==> config.mk <==
export PLATFORM = asap7
export DESIGN_NAME = decode_stage
export DESIGN_NICKNAME = d
export VERILOG_FILES = /design/src/rtl/decode_stage.sv
export SDC_FILE = /design/constraint.sdc
export NUM_CORES = 1
export LEC_CHECK = 0
export BUFFER_PORTS_ARGS = -buffer_cell BUFx2_ASAP7_75t_R
export CAP_MARGIN = 20
export CORE_MARGIN = 1
export CORE_UTILIZATION = 25
export CORNER = TC
export CTS_CLUSTER_DIAMETER = 40
export DETAILED_ROUTE_END_ITERATION = 10
export HOLD_SLACK_MARGIN = 6.0
export PLACE_DENSITY = 0.55
export SLEW_MARGIN = 5
export SYNTH_ARGS = -nofsm -noshare
export SYNTH_HDL_FRONTEND = slang
export SYNTH_SLANG_ARGS = --single-unit
==> constraint.sdc <==
# times in ps, capacitances in fF
create_clock -name clk -period 450 [get_ports clk]
set_clock_uncertainty 15 [all_clocks]
set_input_delay 112.5 -clock clk [delete_from_list [all_inputs] [get_ports clk]]
set_output_delay 112.5 -clock clk [all_outputs]
set_load 2 [all_outputs]
==> src/rtl/decode_stage.sv <==
// Pipelined instruction decoder: valid/ready input, 2-entry skid-buffered output bundle, illegal-opcode counter.
// Optional macro DECODE_ILLEGAL_TRAP_EN: illegal words halt the stage (trap) instead of flowing through as NOPs.
module decode_stage #(
    parameter int INS_W     = 13,
    parameter int DATA_W    = 8,
    parameter int NUM_REGS  = 4,
    parameter int ILL_CNT_W = 8
) (
    input  logic                 clk,
    input  logic                 rst,
    input  logic                 in_valid,
    output logic                 in_ready,
    input  logic [INS_W-1:0]     ins,
    input  logic                 flush,
    input  logic                 trap_clr,
    output logic                 out_valid,
    input  logic                 out_ready,
    output logic                 dm_we,
    output logic                 reg_ce,
    output logic [NUM_REGS-1:0]  reg_addr,
    output logic [DATA_W-1:0]    data,
    output logic [1:0]           sel_src,
    output logic [2:0]           alu_code,
    output logic                 carry_ce,
    output logic                 accu_ce,
    output logic                 illegal,
    output logic [ILL_CNT_W-1:0] ill_cnt,
    output logic                 trap
);
    localparam int REG_BITS = (NUM_REGS > 1) ? $clog2(NUM_REGS) : 1;
    localparam logic [NUM_REGS-1:0] ONE_HOT_BASE = NUM_REGS'(1);

    typedef struct packed {
        logic                dm_we;
        logic                reg_ce;
        logic [NUM_REGS-1:0] reg_addr;
        logic [DATA_W-1:0]   data;
        logic [1:0]          sel_src;
        logic [2:0]          alu_code;
        logic                carry_ce;
        logic                accu_ce;
        logic                illegal;
    } bundle_t;

    typedef enum logic [1:0] {
        EMPTY = 2'd0,
        FULL  = 2'd1,
        SKID  = 2'd2
    } state_t;

    state_t                 state_q, state_d;
    bundle_t                main_q, main_d;
    bundle_t                skid_q, skid_d;
    logic                   in_ready_q, in_ready_d;
    logic [ILL_CNT_W-1:0]   ill_cnt_q, ill_cnt_d;
    logic                   trap_q, trap_d;

    logic [4:0]             op;
    logic [1:0]             sec;
    logic [2:0]             sub;
    logic [REG_BITS-1:0]    rnum;
    bundle_t                dec;
    logic                   bad;
    logic                   push;
    logic                   pop;
    logic                   enq;

    assign op   = ins[INS_W-1 -: 5];
    assign sec  = op[4:3];
    assign sub  = op[2:0];
    assign rnum = ins[INS_W-6 -: REG_BITS];

    always_comb begin
        dec          = '0;
        bad          = 1'b0;
        dec.data     = ins[DATA_W-1:0];
        dec.reg_addr = ONE_HOT_BASE << rnum;
        if (32'(rnum) >= NUM_REGS) begin
            bad = 1'b1;
        end
        if (sec == 2'd3) begin
            case (sub)
                3'd0, 3'd1, 3'd2: begin
                    dec.sel_src  = sub[1:0];
                    dec.alu_code = 3'd6;
                    dec.accu_ce  = 1'b1;
                end
                3'd3: begin
                    dec.reg_ce   = 1'b1;
                    dec.sel_src  = 2'd0;
                    dec.alu_code = 3'd7;
                end
                3'd4: begin
                    dec.dm_we    = 1'b1;
                    dec.sel_src  = 2'd1;
                    dec.alu_code = 3'd7;
                end
                default: bad = 1'b1;
            endcase
        end else begin
            dec.sel_src = sec;
            if (sub <= 3'd5) begin
                dec.alu_code = sub;
                dec.carry_ce = (sub <= 3'd1);
                dec.accu_ce  = 1'b1;
            end else begin
                bad = 1'b1;
            end
        end
        // An illegal word keeps its decoded operand fields but loses every side effect.
        if (bad) begin
            dec.dm_we    = 1'b0;
            dec.reg_ce   = 1'b0;
            dec.carry_ce = 1'b0;
            dec.accu_ce  = 1'b0;
            dec.alu_code = 3'd7;
        end
        dec.illegal = bad;
    end

    assign push = in_valid && in_ready_q;
    assign pop  = (state_q != EMPTY) && out_ready;

`ifdef DECODE_ILLEGAL_TRAP_EN
    assign enq = push && !dec.illegal;

    always_comb begin
        trap_d = trap_q;
        if (flush || (trap_q && trap_clr)) begin
            trap_d = 1'b0;
        end else if (push && dec.illegal) begin
            trap_d = 1'b1;
        end
    end
`else
    logic unused_trap_clr;
    assign unused_trap_clr = trap_clr;
    assign enq             = push;
    assign trap_d          = 1'b0;
`endif

    always_comb begin
        state_d   = state_q;
        main_d    = main_q;
        skid_d    = skid_q;
        ill_cnt_d = ill_cnt_q;
        if (flush) begin
            state_d = EMPTY;
            main_d  = '0;
            skid_d  = '0;
        end else begin
            if (push && dec.illegal && (ill_cnt_q != '1)) begin
                ill_cnt_d = ill_cnt_q + ILL_CNT_W'(1);
            end
            case (state_q)
                EMPTY: begin
                    if (enq) begin
                        state_d = FULL;
                        main_d  = dec;
                    end
                end
                FULL: begin
                    if (enq && pop) begin
                        main_d = dec;
                    end else if (enq) begin
                        state_d = SKID;
                        skid_d  = dec;
                    end else if (pop) begin
                        state_d = EMPTY;
                        main_d  = '0;
                    end
                end
                SKID: begin
                    if (pop) begin
                        state_d = FULL;
                        main_d  = skid_q;
                        skid_d  = '0;
                    end
                end
                default: begin
                    state_d = EMPTY;
                    main_d  = '0;
                    skid_d  = '0;
                end
            endcase
        end
        in_ready_d = (state_d != SKID) && !trap_d;
    end

    always_ff @(posedge clk or posedge rst) begin
        if (rst) begin
            state_q    <= EMPTY;
            main_q     <= '0;
            skid_q     <= '0;
            in_ready_q <= 1'b0;
            ill_cnt_q  <= '0;
            trap_q     <= 1'b0;
        end else begin
            state_q    <= state_d;
            main_q     <= main_d;
            skid_q     <= skid_d;
            in_ready_q <= in_ready_d;
            ill_cnt_q  <= ill_cnt_d;
            trap_q     <= trap_d;
        end
    end

    assign in_ready  = in_ready_q;
    assign out_valid = (state_q != EMPTY);
    assign dm_we     = main_q.dm_we;
    assign reg_ce    = main_q.reg_ce;
    assign reg_addr  = main_q.reg_addr;
    assign data      = main_q.data;
    assign sel_src   = main_q.sel_src;
    assign alu_code  = main_q.alu_code;
    assign carry_ce  = main_q.carry_ce;
    assign accu_ce   = main_q.accu_ce;
    assign illegal   = main_q.illegal;
    assign ill_cnt   = ill_cnt_q;
    assign trap      = trap_q;

endmodule

==> asap7_excerpts/config.mk <==
# Excerpt of asap7/config.mk
# The design's config.mk overrides what is set with ?=.
export DONT_USE_CELLS          = *x1p*_ASAP7* *xp*_ASAP7*
export DONT_USE_CELLS          += SDF* ICG*
export IO_PLACER_H             ?= M4
export IO_PLACER_V             ?= M5
export PLACE_DENSITY ?= 0.60
export MIN_ROUTING_LAYER       ?= M2
export MIN_CLK_ROUTING_LAYER   ?= M4
export MAX_ROUTING_LAYER       ?= M7
==> asap7_excerpts/tech.lef <==
# Excerpt of asap7/lef/asap7_tech_1x_201209.lef
LAYER M1
  TYPE ROUTING ;
  DIRECTION VERTICAL ;
  PITCH 0.036 ;
  WIDTH 0.018 ;
END M1
LAYER M2
  TYPE ROUTING ;
  DIRECTION HORIZONTAL ;
  WIDTH 0.018 ;
  PITCH 0.045 0.036 ;
END M2
LAYER M3
  TYPE ROUTING ;
  DIRECTION VERTICAL ;
  PITCH 0.036 ;
  WIDTH 0.018 ;
END M3
LAYER M4
  TYPE ROUTING ;
  DIRECTION HORIZONTAL ;
  PITCH 0.048 ;
  WIDTH 0.024 ;
END M4
LAYER M5
  TYPE ROUTING ;
  DIRECTION VERTICAL ;
  PITCH 0.048 ;
  WIDTH 0.024 ;
END M5
LAYER M6
  TYPE ROUTING ;
  DIRECTION HORIZONTAL ;
  PITCH 0.064 ;
  WIDTH 0.032 ;
END M6
LAYER M7
  TYPE ROUTING ;
  DIRECTION VERTICAL ;
  PITCH 0.064 ;
  WIDTH 0.032 ;
  TYPE ROUTING ;
  DIRECTION VERTICAL ;
END M7
# Excerpt of asap7/lef/asap7sc7p5t_28_R_1x_220121a.lef
SITE asap7sc7p5t
  CLASS CORE ;
  SIZE 0.054 BY 0.270 ;
END asap7sc7p5t
==> asap7_excerpts/setRC.tcl <==
# Excerpt of asap7/setRC.tcl
# Resistance in kohm and capacitance in fF, per um of wire. Final timing uses extracted values instead.
set_layer_rc -layer M2 -resistance 4.62311E-02 -capacitance 1.84542E-01
set_layer_rc -layer M3 -resistance 3.63251E-02 -capacitance 1.53955E-01
set_layer_rc -layer M4 -resistance 2.03083E-02 -capacitance 1.89434E-01
set_layer_rc -layer M5 -resistance 1.93005E-02 -capacitance 1.71593E-01
set_layer_rc -layer M6 -resistance 1.18619E-02 -capacitance 1.76146E-01
set_layer_rc -layer M7 -resistance 1.25311E-02 -capacitance 1.47030E-01
set_wire_rc -signal -resistance 3.23151E-02 -capacitance 1.73323E-01
set_wire_rc -clock -resistance 5.13971E-02 -capacitance 1.44549E-01
==> asap7_excerpts/cells.lib <==
/* Parts of the Liberty data used for synthesis and timing (excerpt, values as in the source).
   Cells: for some kinds of gate, the type with the most total area after synthesis (run 1). It also
   covers part of the worst setup path after layout (run 1). Some of that path's arcs have their
   delay table, in full. All files have the units and conditions of the first. Everything else is
   left out. */
/* asap7/lib/NLDM/asap7sc7p5t_INVBUF_RVT_TT_nldm_220122.lib.gz */
library (asap7sc7p5t_INVBUF_RVT_TT_nldm_211120) {
  delay_model : table_lookup;
  capacitive_load_unit (1,ff);
  leakage_power_unit : "1pW";
  time_unit : "1ps";
  voltage_unit : "1V";
  nom_temperature : 25;
  nom_voltage : 0.7;
  operating_conditions (PVT_0P7V_25C) {
    process : 1;
    temperature : 25;
    voltage : 0.7;
  }
  lu_table_template (delay_template_7x7_x1) {
    variable_1 : input_net_transition;
    variable_2 : total_output_net_capacitance;
  }
  cell (BUFx2_ASAP7_75t_R) {
    area : 0.0729;
    pin (Y) {
      direction : output;
      function : "A";
      timing () {
        related_pin : "A";
        timing_sense : positive_unate;
        timing_type : combinational;
        cell_rise (delay_template_7x7_x1) {
          index_1 ("5, 10, 20, 40, 80, 160, 320");
          index_2 ("1.44, 2.88, 5.76, 11.52, 23.04, 46.08, 92.16");
          values ( \
            "17.1391, 20.4947, 26.5415, 38.1179, 60.9729, 106.576, 197.685", \
            "18.9382, 22.2233, 28.3809, 39.8884, 62.7182, 108.327, 199.436", \
            "22.2077, 25.515, 31.5351, 43.0399, 65.9169, 111.526, 202.637", \
            "27.6291, 31.04, 37.1229, 48.6769, 71.4952, 117.088, 208.215", \
            "34.9755, 38.488, 44.615, 56.2311, 79.1033, 124.755, 215.846", \
            "44.65, 48.4698, 54.6971, 66.3408, 89.2373, 135.164, 226.117", \
            "56.8816, 61.3067, 67.9985, 79.7046, 102.412, 148.057, 239.265" \
          );
        }
      }
    }
    pin (A) {
      direction : input;
      capacitance : 0.534279;
    }
  }
  cell (INVx1_ASAP7_75t_R) {
    area : 0.04374;
    leakage_power () {
      value : 51.1588;
    }
    pin (Y) {
      direction : output;
      function : "!A";
    }
    pin (A) {
      direction : input;
      capacitance : 0.619928;
    }
  }
}
/* asap7/lib/NLDM/asap7sc7p5t_OA_RVT_TT_nldm_211120.lib.gz */
library (asap7sc7p5t_OA_RVT_TT_nldm_211120) {
  cell (OAI22x1_ASAP7_75t_R) {
    area : 0.1458;
    leakage_power () {
      value : 175.944;
    }
    pin (Y) {
      direction : output;
      function : "(!A1 * !A2) + (!B1 * !B2)";
    }
    pin (A1) {
      direction : input;
      capacitance : 1.07027;
    }
    pin (A2) {
      direction : input;
      capacitance : 1.2082;
    }
    pin (B1) {
      direction : input;
      capacitance : 0.978748;
    }
    pin (B2) {
      direction : input;
      capacitance : 1.12179;
    }
  }
}
/* asap7/lib/NLDM/asap7sc7p5t_SEQ_RVT_TT_nldm_220123.lib */
library (asap7sc7p5t_SEQ_RVT_TT_nldm_220123) {
  lu_table_template (delay_template_7x7) {
    variable_1 : input_net_transition;
    variable_2 : total_output_net_capacitance;
  }
  cell (DFFASRHQNx1_ASAP7_75t_R) {
    area : 0.37908;
    leakage_power () {
      value : 288.555;
    }
    pin (QN) {
      direction : output;
      function : "IQN";
      timing () {
        related_pin : "CLK";
        timing_sense : non_unate;
        timing_type : rising_edge;
        cell_fall (delay_template_7x7) {
          index_1 ("5, 10, 20, 40, 80, 160, 320");
          index_2 ("0.72, 1.44, 2.88, 5.76, 11.52, 23.04, 46.08");
          values ( \
            "52.3163, 58.133, 67.2161, 80.6453, 102.26, 141.037, 216.121", \
            "54.0278, 59.8579, 68.9454, 82.3745, 103.994, 142.767, 217.848", \
            "57.3852, 63.2169, 72.3062, 85.7377, 107.359, 146.133, 221.215", \
            "63.0432, 68.8819, 77.9739, 91.4094, 113.046, 151.79, 226.828", \
            "71.2421, 77.1001, 86.1947, 99.6339, 121.274, 160.028, 235.072", \
            "82.509, 88.3227, 97.4044, 110.844, 132.466, 171.227, 246.26", \
            "97.6352, 103.419, 112.47, 125.896, 147.549, 186.348, 261.403" \
          );
        }
      }
    }
    pin (CLK) {
      direction : input;
      capacitance : 0.462899;
    }
    pin (D) {
      direction : input;
      capacitance : 0.561679;
    }
    pin (RESETN) {
      direction : input;
      capacitance : 0.73979;
    }
    pin (SETN) {
      direction : input;
      capacitance : 1.07945;
    }
    ff (IQN,IQNN) {
      clear : "!SETN";
      clocked_on : "CLK";
      next_state : "!D";
      preset : "!RESETN";
    }
  }
}
/* asap7/lib/NLDM/asap7sc7p5t_SIMPLE_RVT_TT_nldm_211120.lib.gz */
library (asap7sc7p5t_SIMPLE_RVT_TT_nldm_211120) {
  lu_table_template (delay_template_7x7_x1) {
    variable_1 : input_net_transition;
    variable_2 : total_output_net_capacitance;
  }
  cell (NAND2x1_ASAP7_75t_R) {
    area : 0.08748;
    pin (Y) {
      direction : output;
      function : "(!A) + (!B)";
      timing () {
        related_pin : "A";
        timing_sense : negative_unate;
        timing_type : combinational;
        cell_rise (delay_template_7x7_x1) {
          index_1 ("5, 10, 20, 40, 80, 160, 320");
          index_2 ("0.72, 1.44, 2.88, 5.76, 11.52, 23.04, 46.08");
          values ( \
            "10.3771, 13.3413, 19.1228, 30.5845, 53.379, 98.8811, 189.833", \
            "12.0925, 15.154, 20.9162, 32.3863, 55.2153, 100.62, 191.583", \
            "15.7507, 18.7545, 24.5881, 36.0576, 58.8838, 104.254, 195.214", \
            "21.3315, 25.3203, 32.1452, 43.7216, 66.2966, 111.945, 202.613", \
            "29.1912, 34.8475, 43.9521, 58.3469, 81.6269, 126.7, 217.199", \
            "40.4332, 48.1528, 60.5689, 80.4883, 110.823, 157.212, 247.532", \
            "57.4361, 67.6185, 84.5849, 111.54, 153.242, 214.379, 309.309" \
          );
        }
      }
    }
    pin (A) {
      direction : input;
      capacitance : 0.990183;
    }
    pin (B) {
      direction : input;
      capacitance : 0.990331;
    }
  }
}
Cells and area after synthesis (run 1), for the excerpt's cell types:

Instances and area
* DFFASRHQNx1: number 55, total area 20.849 µm²
* OAI22x1: number 20, total area 2.916 µm²
* INVx1: number 55, total area 2.406 µm²
* BUFx2: number 14, total area 1.021 µm²
* NAND2x1: number 4, total area 0.350 µm²
* other types (27): number 118, total area 13.545 µm²
* total: number 266, total area 41.086 µm²

Worst setup path after layout (run 1), arc by arc:

With extracted wires. A load is pins plus wire; the timer also models wire resistance, so a delay can differ from the table's value at that load.

* path kind: reg-to-output
* launch clock arrival: 58.5 ps

Arcs
* DFFASRHQNx1: pins CLK->QN, transitions rise->fall, wire delay to the input 0.0 ps, input transition 28.0 ps, fanout 10, load 7.04 fF, cell delay 92.5 ps
* BUFx3: pins A->Y, transitions fall->fall, wire delay to the input 0.8 ps, input transition 66.9 ps, fanout 8, load 7.45 fF, cell delay 42.1 ps
* NAND2x1: pins A->Y, transitions fall->rise, wire delay to the input 1.0 ps, input transition 24.1 ps, fanout 2, load 1.36 fF, cell delay 19.7 ps
* BUFx2: pins A->Y, transitions rise->rise, wire delay to the input 0.1 ps, input transition 29.6 ps, fanout 1, load 2.51 fF, cell delay 27.2 ps

* arrival time: 242.2 ps
* data required time: 322.5 ps
* path slack: 80.3 ps

==> results of run 1 <==
[state kept, by name, summed over array words and instances (netlist names)]
name	cells
accu_ce	1
alu_code	3
carry_ce	1
data	8
dm_we	1
ill_cnt	8
illegal	1
in_ready	1
reg_addr	4
reg_ce	1
sel_src	2
skid_q	22
state_q	2
[cells by family after synthesis]
family / Yosys count / synth area share
AOI/OAI and AO/OA: 84 / 0.263
buffers and inverters: 75 / 0.0983
DFF: 55 / 0.507
and+or+nand+nor: 43 / 0.101
xor gates and xnor gates: 7 / 0.0284
other: 2 / 0.00213
[layout make-up]
cell class / count / area, µm²
clock buffer: 8 / 0.933
fill: 801 / 112
inverter: 56 / 2.48
multi-input combinational: 134 / 16.1
sequential: 55 / 20.8
tap: 94 / 2.74
tie: 56 / 2.45
timing repair buffer: 51 / 3.75
[metrics by stage]
| stage | cells | power [µW] | util |
|---|---|---|---|
| 6_report | 454 | 281 | 0.305 |
| 5_1_grt | 454 | 293 | 0.305 |
| 3_3_place_gp | 446 | 203 | 0.299 |
| 4_1_cts | 454 | 284 | 0.305 |
| 2_1_floorplan | 320 | 183 | - |
| 3_5_place_dp | 446 | 204 | 0.299 |
[power by group]
group          switching, µW  internal [µW]
Clock                   43.6           37.3
Sequential              9.92            110
Combinational           46.5           32.8
[synthesized netlist by cell type, drive strengths merged (2+ instances only)]
master     count
OA21           8
NOR2           7
OR4            6
AO22          28
AND4           2
OR2            2
AND3           5
BUF           19
INV           56
OAI22         20
NOR3           2
NAND2          5
AOI21          3
XNOR2          7
OR3            8
DFFASRHQN     55
AND2           6
OAI21          5
AO32          18
[path summary, 6_finish.rpt]
| check | cells past startpoint | to | startpoint |
|---|---|---|---|
| worst max-delay path | 3 | out_valid | state_q[0] |
| worst min-delay path | 1 | skid_q[6] | skid_q[6] |
| worst max register to register | 5 | illegal | state_q[1] |
| worst min register to register | 1 | skid_q[6] | skid_q[6] |
| max in group asynchronous | 2 | skid_q[11] | rst |
| min in group asynchronous | 2 | sel_src[0] | rst |
[placed cells by master, fill, tap and decap left out, drive strengths merged]
cell / instances
AND3: 5
AO32: 18
OAI22: 20
OR4: 6
XNOR2: 7
TIEHI: 55
AND2: 6
OA21: 8
TIELO: 1
OR2: 2
OA211: 1
OAI21: 5
DFFASRHQN: 55
INV: 56
NOR2: 7
AO22: 28
NAND2: 5
NOR3: 2
AND4: 2
AOI21: 3
OR3: 8
BUF: 59
AO21: 1
[per-layer routing]
metal,GRT usage,up-vias
M6,0,0
M4,0.0209,33
M7,0,-
M5,0.0174,0
M2,0.115,1660
M1,-,1046
M3,0.0971,136
==> impl_metrics.yaml, run 1 <==
die:
  start_util: 0.254
  ioPinCount: 52
  die_x_um: 14.8
  chipHeight_um: 14.8
  fp.coreArea_um2: 162
  dieArea_um2: 220
  row_count: 47
placed_design:
  placed_area_um2: 48.4
  io_buffers: 49
  dpl_worst_slack_ps: 66.9
  dp_hpwl_um: 619
  gp_congestion: 0.521
detailed_routing:
  wl_per_cell_um: 1.93
  wl_m2_um: 353
  wl_m4_um: 72
  wl_um: 876
  dr_wl_m3_um: 413
  remaining_drc_errors: 0
  firstDrtPassIters: 3
  viasPerCell: 6.33
  drtIter0Drc: 59
  vias: 2875
  dr.max_layer_used: "M5"
  postRouteAntennaNets: 0
yosys:
  synth_area_leader_cell: "DFFASRHQNx1"
  ys_seq_area_frac: 0.507
  syn_area_per_cell_um2: 0.154
  yosys_warnings: 1
  ys_types: 32
  ys_seq_elements: 55
  synth_ff_type: "DFFASRHQNx1"
  synthTopCellsByArea: "DFFASRHQNx1, OAI22x1, INVx1"
  post_synth_instance_area_um2: 41.1
  async_flop_share: 1.00
  yosys.area.top_type_share: 0.507
  syn_inst: 266
setup_path:
  start_kind: "register"
  path_buf_inv: 2
  crit_slowest_cell: "DFFASRHQNx1"
  critPathMaxFanout: 10
  worstSetupPathType: "register to output port"
  cp-end-kind: "output port"
  critPathTopFamily: "flip-flops"
  cp_data_required_time_ps: 323
  max_stage_delay_ps: 92
  arrival_ps: 242
  crit_path_cell_trace: "BUFx3 > NAND2x1 > BUFx2"
  rrSetupSlack_ps: 82
min_path:
  hold_class: "register to register"
clock_tree:
  worstSkewPairLatency_ps: 59
  clockBufferDepth: 2
  clkTransAtPathRegs_ps: 28
  cts_buffers: 5
  clockRootBuffer: "BUFx4"
  cts_hold_buf: 0
  cts_setup_buffers: 0
  htree_levels: 2
  cts_tree: "done"
  clock-sinks: 55
  post_cts_resized: 0
sta:
  setup_ws_ps: 80.3
  slew_headroom: 0.231
  tightest_slew_ps: 246
  tns_ps: 0
  min_period_ps: 370
  rsz0062_at_grt: "false"
  hold_viol_final: 0
  min_period_over_period: 0.822
  setup_viol: 0
  slew_viol_final: 0
  fmax_mhz: 2700
  hold_ws_ps: 41.9
global_routing:
  grt_pass1_vias: 2683
  grt_pass1_wl_um: 1400
  grt_max_degree: 56
  grt_use_total: 0.0510
  grt_overflow: 0
finish:
  fin_nets: 378
  finalInstanceArea_um2: 49.3
  diodes: 0
  syn_to_final_growth_pct: 20.0
  drive_gt1_frac: 0.272
power:
  p_per_area_nw_per_um2: 5690
  peakVddDrop_mv: 1.52
  leakage_uw: 0.0289
flow_run:
  cap_viol_max_count: 0
run_status:
  status: "complete, no violations"
(Power assumes the default switching activity.)
==> run 2, diff against run 1 <==
--- a/config.mk
+++ b/config.mk
@@ -13,7 +13,7 @@
 export CTS_CLUSTER_DIAMETER = 40
 export DETAILED_ROUTE_END_ITERATION = 10
 export HOLD_SLACK_MARGIN = 6.0
-export PLACE_DENSITY = 0.55
+export PLACE_DENSITY = 0.56
 export SLEW_MARGIN = 5
 export SYNTH_ARGS = -nofsm -noshare
 export SYNTH_HDL_FRONTEND = slang
==> constraint.sdc (replaced) <==
# times in ps, capacitances in fF
create_clock -name clk -period 321 [get_ports clk]
set_clock_uncertainty 15 [all_clocks]
set_input_delay 80.25 -clock clk [delete_from_list [all_inputs] [get_ports clk]]
set_output_delay 80.25 -clock clk [all_outputs]
set_load 2 [all_outputs]
==> run 2 against run 1 <==
Net effect: flip-flop and latch count unchanged; cell count increased by 3.5%; non-clock buffer count increased by 16; total power increased by 43%; setup slack got worse by 68 ps; cell area increased by 3.2%; sequential share of layout area decreased by 1.3 points; largest cell class unchanged.
==> impl_metrics.yaml, run 2 (synthesized netlist as in run 1, its figures left out) <==
sta:
  tns_ps: 0
  tightest_slew_ps: 132
  min_period_over_period: 0.962
  slew_headroom: 0.587
  setup_viol: 0
  fmax_mhz: 3240
  rsz0062_at_grt: "false"
  min_period_ps: 309
  slew_viol_final: 0
  hold_ws_ps: 17.2
  hold_viol_final: 0
  setup_ws_ps: 12.2
finish:
  largest_reg_flops: 22
  fill_cells: 767
  syn_to_final_growth_pct: 23.8
  final_cell_mix: "DFFASRHQNx1, TIEHIx1, INVx1"
  drive_gt1_frac: 0.303
  layout.cells.non_filler: 470
  registers.top_by_ff_count: "skid_q"
  area.sequential_um2: 20.8
  multi_input_area_um2: 16.1
  fin_nets: 394
  diodes: 0
detailed_routing:
  postRouteAntennaNets: 0
  remaining_drc_errors: 0
  drtIter0Drc: 68
  viasPerCell: 6.19
  vias: 2909
  wl_per_cell_um: 1.87
  firstDrtPassIters: 4
  wl_um: 881
die:
  die_x_um: 14.8
  row_count: 47
  ioPinCount: 52
  start_util: 0.254
  fp.coreArea_um2: 162
  chipHeight_um: 14.8
  dieArea_um2: 220
global_routing:
  grt_use_total: 0.0499
  grt_pass1_wl_um: 1370
  grt_overflow: 0
  grt_max_degree: 25
  grt_pass1_vias: 2635
setup_path:
  worstSetupPathType: "register to output port"
  critPathTopFamily: "flip-flops"
  path_buf_inv: 2
  cp_data_required_time_ps: 226
  critPathMaxFanout: 15
  crit_slowest_cell: "DFFASRHQNx1"
  arrival_ps: 214
  cp-end-kind: "output port"
  start_kind: "register"
  crit_path_cell_trace: "BUFx4f > NAND2x1 > BUFx2"
  max_stage_delay_ps: 68
clock_tree:
  cts_buffers: 5
  clockBufferDepth: 2
  htree_levels: 2
  cts_tree: "done"
  clock-sinks: 55
  clockRootBuffer: "BUFx4"
  worstSkewPairLatency_ps: 59
  cts_hold_buf: 0
  clkTransAtPathRegs_ps: 30
placed_design:
  io_buffers: 49
  placed_cells: 461
  gp_congestion: 0.536
  dp_hpwl_um: 653
  dpl_worst_slack_ps: 10.6
flow_run:
  cap_viol_max_count: 0
min_path:
  hold_class: "input port to asynchronous set/reset pin"
power:
  leakage_uw: 0.0313
  p_per_area_nw_per_um2: 7910
  peakVddDrop_mv: 2.03
run_status:
  status: "complete, no violations"
## run 2: timing repair
action / CTS / global route
hold endpoints to repair: 0 / 0
resized for setup: 0 / 1
setup buffers: 0 / 1
setup endpoints to repair: 0 / 1
## run 2: stage by stage
step / instance area [µm²] / total power, µW / util
6_report: 50.9 / 402 / 0.315
5_1_grt: 50.9 / 419 / 0.315
4_1_cts: 50.8 / 406 / 0.314
3_5_place_dp: 49.8 / 290 / 0.308
3_3_place_gp: 49.8 / 290 / 0.308
2_1_floorplan: 43.4 / 256 / -
## run 2: final timing paths
path	slack, ps	cells after the start	end	startpoint
max in group asynchronous	197	3	skid_q[15]	rst
min in group clk	21	2	skid_q[13]	ins[5]
min	17	2	sel_src[0]	rst
max reg2reg	37	6	reg_ce	state_q[1]
min reg2reg	41	1	sel_src[0]	sel_src[0]
max	12	3	out_valid	state_q[0]
## run 2: power breakdown
group          internal (µW)  switching [µW]  total (µW)
Combinational           50.6            67.2         118
Sequential               155            12.7         167
Clock                   53.2            64.0         117
## run 2: area by class of cell
type | count | share of cell area
Timing Repair Buffer | 67 | 0.104
Sequential cell | 55 | 0.410
Inverter | 56 | 0.0487
Clock inverter | 1 | 0.00143
Tap cell | 94 | 0.0539
Tie cell | 56 | 0.0481
Multi-Input combinational cell | 134 | 0.317
Clock buffer | 7 | 0.0175
## run 2: metal layers
layer | part of all wire | vias to the layer above | wire length, µm | GRT usage
M1 | - | 1078 | - | -
M2 | 0.40 | 1662 | 356 | 0.113
M3 | 0.48 | 134 | 422 | 0.0951
M4 | 0.074 | 35 | 65 | 0.0195
M5 | 0.042 | 0 | 37 | 0.0172
M6 | 0 | 0 | 0 | 0
M7 | 0 | - | 0 | 0
==> run 3, diff against run 2 <==
--- a/config.mk
+++ b/config.mk
@@ -5,6 +5,7 @@
 export SDC_FILE = /design/constraint.sdc
 export NUM_CORES = 1
 export LEC_CHECK = 0
+export ABC_AREA = 1
 export BUFFER_PORTS_ARGS = -buffer_cell BUFx2_ASAP7_75t_R
 export CAP_MARGIN = 20
 export CORE_MARGIN = 1
==> run 3 against run 2 <==
Net effect: critical path depth unchanged; clock power decreased by 10%; combinational power rose by 25%; flip-flop and latch count unchanged; synthesized area increased by 15%; critical path type unchanged; highest routed layer unchanged.
==> impl_metrics.yaml, run 3 <==
finish:
  registers.top_by_ff_count: "skid_q"
  drive_gt1_frac: 0.249
  layout_commonest_cell: "INVx1"
  largest_reg_flops: 22
  diodes: 0
  final_cell_mix: "INVx1, DFFASRHQNx1, TIEHIx1"
  syn_to_final_growth_pct: 21.2
  fin_nets: 472
detailed_routing:
  viasPerCell: 5.73
  drtIter0Drc: 74
  remaining_drc_errors: 0
  postRouteAntennaNets: 0
  wl_m2_um: 389
  wl_per_cell_um: 1.67
  dr_wl_m3_um: 425
  wl_m4_um: 66
  vias: 3177
  firstDrtPassIters: 3
  wl_um: 924
yosys:
  async_flop_share: 1.00
  ys_types: 27
  yosysMostFrequentCell: "INVx1"
  syn_inst: 339
  ys_seq_area_frac: 0.441
  synth_area_leader_cell: "DFFASRHQNx1"
  ys_seq_elements: 55
  syn_area_per_cell_um2: 0.139
  synth_ff_type: "DFFASRHQNx1"
  synthTopCellsByArea: "DFFASRHQNx1, OAI21x1, NAND2x1"
  yosys_warnings: 1
  post_synth_instance_area_um2: 47.3
  synth_common_cells: "INVx1, DFFASRHQNx1, NAND2x1"
  yosys.area.top_type_share: 0.441
setup_path:
  path_buf_inv: 2
  critPathMaxFanout: 4
  max_stage_delay_ps: 65
  rrSetupSlack_ps: 25
  start_kind: "register"
  critPathTopFamily: "flip-flops"
  cp_data_required_time_ps: 226
  cp-end-kind: "output port"
  crit_path_cell_trace: "AND2x2 > INVx1 > BUFx2"
  arrival_ps: 207
  crit_slowest_cell: "DFFASRHQNx1"
  worstSetupPathType: "register to output port"
global_routing:
  grt_overflow: 0
  grt_pass1_wl_um: 1500
  grt_max_degree: 38
  grt_pass1_vias: 3087
  grt_use_total: 0.0469
die:
  chipHeight_um: 15.7
  ioPinCount: 52
  fp.coreArea_um2: 185
  row_count: 50
  die_x_um: 15.7
  start_util: 0.255
  dieArea_um2: 248
clock_tree:
  cts_buffers: 5
  clock-sinks: 55
  post_cts_resized: 0
  cts_tree: "done"
  clockRootBuffer: "BUFx4"
  clkTransAtPathRegs_ps: 33
  clockBufferDepth: 2
  worstSkewPairLatency_ps: 61
  htree_levels: 2
placed_design:
  io_buffers: 49
  dp_hpwl_um: 713
  gp_congestion: 0.531
power:
  leakage_uw: 0.0380
  peakVddDrop_mv: 2.03
  p_per_area_nw_per_um2: 7270
sta:
  min_period_ps: 302
  hold_ws_ps: 14.0
  setup_viol: 0
  tns_ps: 0
  hold_viol_final: 0
  slew_viol_final: 0
  fmax_mhz: 3310
  tightest_slew_ps: 94.8
  rsz0062_at_grt: "false"
  min_period_over_period: 0.942
  slew_headroom: 0.704
flow_run:
  cap_viol_max_count: 0
run_status:
  status: "complete, no violations"
min_path:
  hold_class: "input port to asynchronous set/reset pin"
==> run 3: cell count changes after synthesis, sizes merged, moves of 13 or more <==
cell	delta
NAND2	+45
AOI22	+17
AO22	-28
OAI21	+31
INV	+17
AO32	-18
NOR2	+13
==> run 3: path summary, 6_finish.rpt <==
check | cells after the start | to | start
min in group clk | 2 | skid_q[18] | ins[6]
max in group asynchronous | 3 | skid_q[16] | rst
max | 3 | out_valid | state_q[0]
max reg2reg | 7 | skid_q[11] | state_q[0]
min reg2reg | 1 | ill_cnt[7] | ill_cnt[7]
min | 2 | ill_cnt[3] | rst
==> run 3: layout make-up <==
| type | instances | area [µm²] |
|---|---|---|
| Inverter | 73 | 3.40 |
| Sequential cell | 55 | 20.8 |
| Clock buffer | 5 | 0.510 |
| Multi-Input combinational cell | 195 | 21.5 |
| Tap cell | 100 | 2.92 |
| Fill cell | 882 | 128 |
| Clock inverter | 3 | 0.292 |
| Tie cell | 56 | 2.45 |
| Timing Repair Buffer | 67 | 5.38 |
==> run 3: worst register-to-register path, stage by stage, from the launching register on <==
cell	delay (ps)
DFFASRHQNx1	65
BUFx3	28
INVx2	17
NOR2x1	18
AND2x2	25
AOI21x1	33
NAND2x2	49
OAI22x1	27
==> run 3: power breakdown <==
group	internal [µW]	leakage, µW	switching [µW]	total [µW]
combinational	56.6	0.0287	90.8	147
sequential	153	0.00832	11.6	164
clock	34.2	0.000955	70.4	105
total	244	0.0380	173	416
==> run 3: metal layers <==
layer / track usage / vias to the layer above / share of wire
M1: - / 1246 / -
M2: 0.109 / 1765 / 0.42
M3: 0.0892 / 135 / 0.46
M4: 0.0131 / 31 / 0.071
M5: 0.0181 / 0 / 0.047
M6: 0 / 0 / 0
M7: 0 / - / 0
==> run 3: cell families (layout without fill, tap and decap cells) <==
group                     count (synthesis)  after routing  synth area share
and+or+nand+nor                          95             95             0.182
AOI/OAI and AO/OA                        93             93             0.249
buffers and inverters                    87            148             0.102
DFF                                      55             55             0.441
xor gates and xnor gates                  7              7            0.0238
other                                     2             56           0.00185
==> run 3: through the flow <==
stage	power (µW)	setup slack, ps	utilization	std cells	instance area (µm²)
2_1_floorplan	283	25.4	-	393	49.6
3_3_place_gp	316	19.5	0.304	544	56.3
3_5_place_dp	317	18.3	0.304	544	56.3
4_1_cts	422	17.1	0.309	554	57.3
5_1_grt	436	8.45	0.309	554	57.3
6_report	416	18.5	0.309	554	57.3
==> run 3: repair_timing <==
action / 4_1_cts / 5_1_grt
hold buffers: 0 / 0
setup endpoints to repair: 1 / 0
setup buffers: 2 / 0
